<file path="config.mk">
export PLATFORM = asap7
export DESIGN_NAME = butterfly_r2_pipe
export DESIGN_NICKNAME = d
export VERILOG_FILES = /design/src/rtl/butterfly_r2_pipe.sv
export SDC_FILE = /design/constraint.sdc
export NUM_CORES = 2
export LEC_CHECK = 0
export ABC_AREA = 1
export CAP_MARGIN = 40
export CORE_MARGIN = 2.5
export CORE_UTILIZATION = 55
export CORNER = BC
export CTS_CLUSTER_SIZE = 20
export DETAILED_ROUTE_END_ITERATION = 10
export DONT_BUFFER_PORTS = 1
export GPL_ROUTABILITY_DRIVEN = 0
export PLACE_DENSITY = 0.77
export SLEW_MARGIN = 30
export SYNTH_ARGS = -nofsm -noshare
export SYNTH_HDL_FRONTEND = slang
export SYNTH_SLANG_ARGS = --single-unit
</file>
<file path="constraint.sdc">
# times in ps, capacitances in fF
create_clock -name clk -period 1160 [get_ports clk]
set_input_delay 348 -clock clk [delete_from_list [all_inputs] [get_ports clk]]
set_output_delay 348 -clock clk [all_outputs]
set_load 0.5 [all_outputs]
</file>
<file path="src/rtl/butterfly_r2_pipe.sv">
`default_nettype none
// ============================================================================
// Module : butterfly_r2_pipe
// Brief  : 3-stage radix-2 DIT/DIF complex butterfly with run-time twiddles,
//          optional 1/2 scaling, saturation and a sticky overflow flag.
// Rev    : 1.0
// ============================================================================
module butterfly_r2_pipe #(
    parameter int DATA_WIDTH = 16,
    parameter int TW_WIDTH   = 16
) (
    input  logic                         clk,
    input  logic                         rst,
    input  logic                         en,
    input  logic                         in_valid,
    input  logic                         mode,
    input  logic                         scale,
    input  logic signed [DATA_WIDTH-1:0] a_re,
    input  logic signed [DATA_WIDTH-1:0] a_im,
    input  logic signed [DATA_WIDTH-1:0] b_re,
    input  logic signed [DATA_WIDTH-1:0] b_im,
    input  logic signed [TW_WIDTH-1:0]   tw_re,
    input  logic signed [TW_WIDTH-1:0]   tw_im,
    output logic                         out_valid,
    output logic signed [DATA_WIDTH-1:0] y0_re,
    output logic signed [DATA_WIDTH-1:0] y0_im,
    output logic signed [DATA_WIDTH-1:0] y1_re,
    output logic signed [DATA_WIDTH-1:0] y1_im,
    output logic                         ovf,
    input  logic                         ovf_clr
);

    localparam int c_xw = DATA_WIDTH + 1;
    localparam int c_pw = c_xw + TW_WIDTH + 1;
    localparam int c_rw = DATA_WIDTH + 2;
    localparam logic signed [c_pw-1:0] c_rnd  = c_pw'(1) <<< (TW_WIDTH - 2);
    localparam logic signed [c_rw-1:0] c_smax = {3'b000, {(DATA_WIDTH-1){1'b1}}};
    localparam logic signed [c_rw-1:0] c_smin = ~c_smax;

    function automatic logic signed [c_rw-1:0] half_up(input logic signed [c_rw-1:0] v);
        logic signed [c_rw-1:0] inc;
        inc = v + c_rw'(1);
        return inc >>> 1;
    endfunction

    function automatic logic clips(input logic signed [c_rw-1:0] v);
        return (v > c_smax) || (v < c_smin);
    endfunction

    function automatic logic signed [DATA_WIDTH-1:0] sat(input logic signed [c_rw-1:0] v);
        if (v > c_smax) return c_smax[DATA_WIDTH-1:0];
        if (v < c_smin) return c_smin[DATA_WIDTH-1:0];
        return v[DATA_WIDTH-1:0];
    endfunction

    // stage 1: x carries a (DIT) or s (DIF), p carries b (DIT) or d (DIF)
    logic                       v1_q, v1_d, mode1_q, mode1_d, scale1_q, scale1_d;
    logic signed [c_xw-1:0]     x1_re_q, x1_re_d, x1_im_q, x1_im_d;
    logic signed [c_xw-1:0]     p1_re_q, p1_re_d, p1_im_q, p1_im_d;
    logic signed [TW_WIDTH-1:0] tw1_re_q, tw1_re_d, tw1_im_q, tw1_im_d;
    // stage 2
    logic                       v2_q, v2_d, mode2_q, mode2_d, scale2_q, scale2_d;
    logic signed [c_xw-1:0]     x2_re_q, x2_re_d, x2_im_q, x2_im_d;
    logic signed [c_pw-1:0]     m2_re_q, m2_re_d, m2_im_q, m2_im_d;
    // outputs
    logic                         out_valid_q, out_valid_d, ovf_q, ovf_d;
    logic signed [DATA_WIDTH-1:0] y0_re_q, y0_re_d, y0_im_q, y0_im_d;
    logic signed [DATA_WIDTH-1:0] y1_re_q, y1_re_d, y1_im_q, y1_im_d;

    logic signed [c_xw-1:0] w_a_re, w_a_im, w_b_re, w_b_im;
    logic signed [c_pw-1:0] w_p_re, w_p_im, w_tw_re, w_tw_im, w_r_re, w_r_im;
    logic signed [c_rw-1:0] w_t_re, w_t_im, w_x_re, w_x_im;
    logic signed [c_rw-1:0] w_y0_re, w_y0_im, w_y1_re, w_y1_im;
    logic                   w_clip;

    always_comb begin
        w_a_re   = c_xw'(a_re);
        w_a_im   = c_xw'(a_im);
        w_b_re   = c_xw'(b_re);
        w_b_im   = c_xw'(b_im);
        v1_d     = v1_q;
        mode1_d  = mode1_q;
        scale1_d = scale1_q;
        x1_re_d  = x1_re_q;
        x1_im_d  = x1_im_q;
        p1_re_d  = p1_re_q;
        p1_im_d  = p1_im_q;
        tw1_re_d = tw1_re_q;
        tw1_im_d = tw1_im_q;
        if (en) begin
            v1_d     = in_valid;
            mode1_d  = mode;
            scale1_d = scale;
            tw1_re_d = tw_re;
            tw1_im_d = tw_im;
            if (mode) begin
                x1_re_d = w_a_re + w_b_re;
                x1_im_d = w_a_im + w_b_im;
                p1_re_d = w_a_re - w_b_re;
                p1_im_d = w_a_im - w_b_im;
            end else begin
                x1_re_d = w_a_re;
                x1_im_d = w_a_im;
                p1_re_d = w_b_re;
                p1_im_d = w_b_im;
            end
        end
    end

    always_comb begin
        w_p_re   = c_pw'(p1_re_q);
        w_p_im   = c_pw'(p1_im_q);
        w_tw_re  = c_pw'(tw1_re_q);
        w_tw_im  = c_pw'(tw1_im_q);
        v2_d     = v2_q;
        mode2_d  = mode2_q;
        scale2_d = scale2_q;
        x2_re_d  = x2_re_q;
        x2_im_d  = x2_im_q;
        m2_re_d  = m2_re_q;
        m2_im_d  = m2_im_q;
        if (en) begin
            v2_d     = v1_q;
            mode2_d  = mode1_q;
            scale2_d = scale1_q;
            x2_re_d  = x1_re_q;
            x2_im_d  = x1_im_q;
            m2_re_d  = w_p_re * w_tw_re - w_p_im * w_tw_im;
            m2_im_d  = w_p_re * w_tw_im + w_p_im * w_tw_re;
        end
    end

    always_comb begin
        w_r_re  = m2_re_q + c_rnd;
        w_r_im  = m2_im_q + c_rnd;
        w_t_re  = c_rw'(w_r_re >>> (TW_WIDTH - 1));
        w_t_im  = c_rw'(w_r_im >>> (TW_WIDTH - 1));
        w_x_re  = c_rw'(x2_re_q);
        w_x_im  = c_rw'(x2_im_q);
        w_y0_re = mode2_q ? w_x_re : w_x_re + w_t_re;
        w_y0_im = mode2_q ? w_x_im : w_x_im + w_t_im;
        w_y1_re = mode2_q ? w_t_re : w_x_re - w_t_re;
        w_y1_im = mode2_q ? w_t_im : w_x_im - w_t_im;
        if (scale2_q) begin
            w_y0_re = half_up(w_y0_re);
            w_y0_im = half_up(w_y0_im);
            w_y1_re = half_up(w_y1_re);
            w_y1_im = half_up(w_y1_im);
        end
        w_clip = clips(w_y0_re) | clips(w_y0_im) | clips(w_y1_re) | clips(w_y1_im);

        out_valid_d = out_valid_q;
        y0_re_d     = y0_re_q;
        y0_im_d     = y0_im_q;
        y1_re_d     = y1_re_q;
        y1_im_d     = y1_im_q;
        if (en) begin
            out_valid_d = v2_q;
            y0_re_d     = sat(w_y0_re);
            y0_im_d     = sat(w_y0_im);
            y1_re_d     = sat(w_y1_re);
            y1_im_d     = sat(w_y1_im);
        end
        // clear works regardless of en; a simultaneous set takes priority
        ovf_d = ovf_q;
        if (ovf_clr) ovf_d = 1'b0;
        if (en && v2_q && w_clip) ovf_d = 1'b1;
    end

    always_ff @(posedge clk or posedge rst) begin
        if (rst) begin
            v1_q        <= 1'b0;
            v2_q        <= 1'b0;
            out_valid_q <= 1'b0;
            ovf_q       <= 1'b0;
            y0_re_q     <= '0;
            y0_im_q     <= '0;
            y1_re_q     <= '0;
            y1_im_q     <= '0;
        end else begin
            v1_q        <= v1_d;
            v2_q        <= v2_d;
            out_valid_q <= out_valid_d;
            ovf_q       <= ovf_d;
            y0_re_q     <= y0_re_d;
            y0_im_q     <= y0_im_d;
            y1_re_q     <= y1_re_d;
            y1_im_q     <= y1_im_d;
        end
    end

    always_ff @(posedge clk) begin
        mode1_q  <= mode1_d;
        scale1_q <= scale1_d;
        x1_re_q  <= x1_re_d;
        x1_im_q  <= x1_im_d;
        p1_re_q  <= p1_re_d;
        p1_im_q  <= p1_im_d;
        tw1_re_q <= tw1_re_d;
        tw1_im_q <= tw1_im_d;
        mode2_q  <= mode2_d;
        scale2_q <= scale2_d;
        x2_re_q  <= x2_re_d;
        x2_im_q  <= x2_im_d;
        m2_re_q  <= m2_re_d;
        m2_im_q  <= m2_im_d;
    end

    assign out_valid = out_valid_q;
    assign ovf       = ovf_q;
    assign y0_re     = y0_re_q;
    assign y0_im     = y0_im_q;
    assign y1_re     = y1_re_q;
    assign y1_im     = y1_im_q;

endmodule
`default_nettype wire

</file>
==> impl_metrics.yaml <==
run_status:
  run_status: "completed"
setup_path:
  setup.worst_path.class: "reg2reg"
  cp_slowest_cell: "DFFHQNx1"
  timing.critical_path.required_ps: 1220
  reg2reg_depth: 26
  critical_path.top_delay_family: "adder cells"
  timing.critical_path.from_type: "flop"
  path_depth: 26
  path_buf_inv: 5
  timing.rr.start: "p1_im_q[5]"
  cp-end-kind: "flop"
  cpPeakStageDelay_ps: 106
  start_point_of_the_critical_path: "p1_im_q[5]"
  crit_top_cell: "FAx1"
  crit_path_max_fanout: 20
  critPathArrivalTime_ps: 952
sta:
  timing_hold_violations_final: 0
  worstMarginPinSlew_ps: 221.9
  timing.setup.tns_ps: 0
  min_period_ps: 891.9
  fmax_mhz: 1121
  slew_violations: 0
  worst_slew_margin_rel_pct: 30.66
  grt_setup_unrepaired: "no"
  final.setup_skew_ps: 10.85
  setup_viol: 0
  final_min_period_over_clock_period_pct: 76.89
  whs_ps: 38.08
logic_synthesis:
  synth_seq_cells: 244
  post_synth_instance_area_um2: 846.6
  synthDominantCellAreaShare_pct: 28.33
  syn-mean-instance-area_um2: 0.1078
  synthCells: 7856
  synthFlopType: "DFFHQNx1"
  ys.warnings.count: 1
  synthDominantAreaCellType: "FAx1"
  synth_cell_types: 50
  synth_seq_area_share_pct: 9.107
  asyncSetResetFlopFracSynth_pct: 27.87
  synth_top_cells_by_area: "FAx1 (28%), NOR2x1 (14%), INVx1 (12%)"
layout:
  area_growth_from_synthesis_to_final_layout_pct: 1.174
  post_route_cells_drive_above_1_share_pct: 15.45
  diodes: 0
  num-fill-cells: 7543
  final_nets: 8983
die:
  dieArea_um2: 1957
  core_region_area_um2: 1522
  top_level_ports: 169
  die_w_um: 44.23
  start_util_pct: 55.62
  rows: 144
  die-height_um: 44.23
global_routing:
  grt_usage_pct: 12.40
  overflow: 0
  grt_util_m4_pct: 6.133
  grt_max_degree: 129
  grt-busiest-layer: "M2"
  grt_pass1_vias: 56250
  grt_util_m3_pct: 25.54
  grt_first_pass_wirelength_mm: 30.82
  grt_util_m2_pct: 26.28
detailed_routing:
  antenna_violating_nets_post_route: 0
  post-route-drc-count: 0
  wire_per_inst_um: 2.469
  count_of_vias_placed_by_the_detailed_router: 57870
  firstDrtPassIters: 5
  dr.first_iter.drc_count: 1551
  postRouteWirelength_mm: 19.95
  drt-vias-per-instance: 7.164
place:
  port-buffer-count: 0
  place.detailed.hpwl_mm: 17.01
clock_tree:
  cts_max_path_buffers: 3
  postCtsHoldBufs: 0
  cts_post_setup_buffers_inserted: 0
  cts_tree: "done"
  cts.htree.levels: 1
  clk_root_buffer_cell: "BUFx8"
  numCtsBuffers: 18
  cts.clk_slew.worst_paths_ps: 15
  postCtsResizedCells: 0
  clock_latency_on_the_worst_skew_pair_ps: 76
  numClockSinks: 244
run:
  drv_cap: 0
hold_path:
  worstHoldPathCells: 2
  worst_hold_startpoint: "x1_re_q[10]"
  class_of_the_most_critical_hold_timing_path: "reg2reg"
worst register-to-register path, stage by stage (launching register included):
cell and delay [ps]:
DFFHQNx1 106, INVx1 100, NAND2x1 45, FAx1 55, FAx1 33, FAx1 43
INVx1 17, FAx1 35, INVx1 15, FAx1 31, INVx1 14, FAx1 50
FAx1 60, FAx1 57, XOR2x2 31, AND2x2 18, AO221x1 25, AOI21x1 10
INVx1 6, AO21x1 22, AO21x1 26, NAND2x1 12, NAND2x1 10, NAND2x1 14
NAND2x1 9, XOR2x2 24, AO21x1 12
stage by stage:
step	setup slack, ps	instances	area [µm²]	util [%]
3_5_place_dp	277.4	8038	846.6	55.62
3_3_place_gp	277.9	8012	841.8	55.30
4_1_cts	272.7	8070	854.6	56.15
6_report	268.1	8078	856.6	56.27
2_1_floorplan	320.2	7923	849.5	-
5_1_grt	241.7	8078	856.6	56.27
placed cells by master (no fill, tap or decap), types with 18 or more instances in the layout:
| cell type | synthesis | final |
|---|---|---|
| NOR2x2 | 18 | 18 |
| OA21x2 | 73 | 73 |
| DFFHQNx1 | 176 | 175 |
| AO221x1 | 60 | 60 |
| AND3x1 | 58 | 58 |
| INVx1 | 2306 | 2304 |
| AND2x2 | 241 | 241 |
| BUFx3 | 5 | 62 |
| XOR2x2 | 499 | 499 |
| NOR2x1 | 1310 | 1310 |
| NAND2x1 | 491 | 491 |
| AO22x1 | 35 | 35 |
| AO32x1 | 34 | 34 |
| BUFx6f | 3 | 22 |
| TIEHIx1 | 1 | 68 |
| AOI21x1 | 123 | 123 |
| OAI21x1 | 120 | 120 |
| AOI22x1 | 69 | 69 |
| DFFASRHQNx1 | 68 | 68 |
| FAx1 | 1175 | 1175 |
| NAND2x2 | 37 | 37 |
| XNOR2x2 | 72 | 72 |
| OR2x2 | 27 | 27 |
| MAJx2 | 45 | 45 |
| AO21x1 | 349 | 349 |
| NAND3x1 | 37 | 37 |
state kept, by name, indices dropped and copies added (netlist names), 16 cells and up:
signal    flops
p1_re_q      17
x1_re_q      17
x2_im_q      17
p1_im_q      17
m2_re_q      19
x1_im_q      17
tw1_im_q     16
y0_re        16
m2_im_q      19
y1_im        16
y1_re        16
tw1_re_q     16
y0_im        16
x2_re_q      17
cell usage after synthesis (all sizes together), types with 75 or more instances:
master	instances
DFFHQN	176
AND2	243
OAI21	120
XNOR2	75
AO21	350
INV	2320
NOR2	1328
AOI21	123
FA	1175
NAND2	528
XOR2	500
BUF	345
logic make-up after synthesis:
logic type | after synthesis | synth area share (%)
xor+xnor | 575 | 10.90
buf+inv | 2665 | 15.05
flops | 244 | 9.107
other cells | 1 | 0.005166
simple gates | 2256 | 24.29
fa+ha+maj | 1220 | 29.03
compound gates | 895 | 11.62
routing by layer:
metal	routed length, µm	vias up
M7	0	-
M6	62	0
M5	689	40
M4	3887	462
M3	9830	4919
M2	5475	32820
M1	-	19620
area by class of cell:
| class | count | area, µm² | area share, % |
|---|---|---|---|
| tie cells | 68 | 2.974 | 0.3472 |
| well taps | 361 | 10.53 | 1.229 |
| flip-flops and latches | 244 | 77.11 | 9.003 |
| inverters | 2320 | 101.8 | 11.88 |
| repair buffers | 107 | 14.08 | 1.644 |
| multi-input cells | 4946 | 642.1 | 74.96 |
| clock inverters | 7 | 1.429 | 0.1668 |
| clock buffers | 25 | 6.576 | 0.7677 |
worst paths after layout:
kind,end,slack [ps]
max in group asynchronous,y1_im[1],791
max reg2reg,m2_re_q[30],268
min,x2_re_q[10],38
min reg2reg,x2_re_q[10],38
max,m2_re_q[30],268
min in group asynchronous,y1_re[9],273
Power is not shown: default switching activity piles up to over one toggle a cycle in this logic, so the estimate is an artifact.
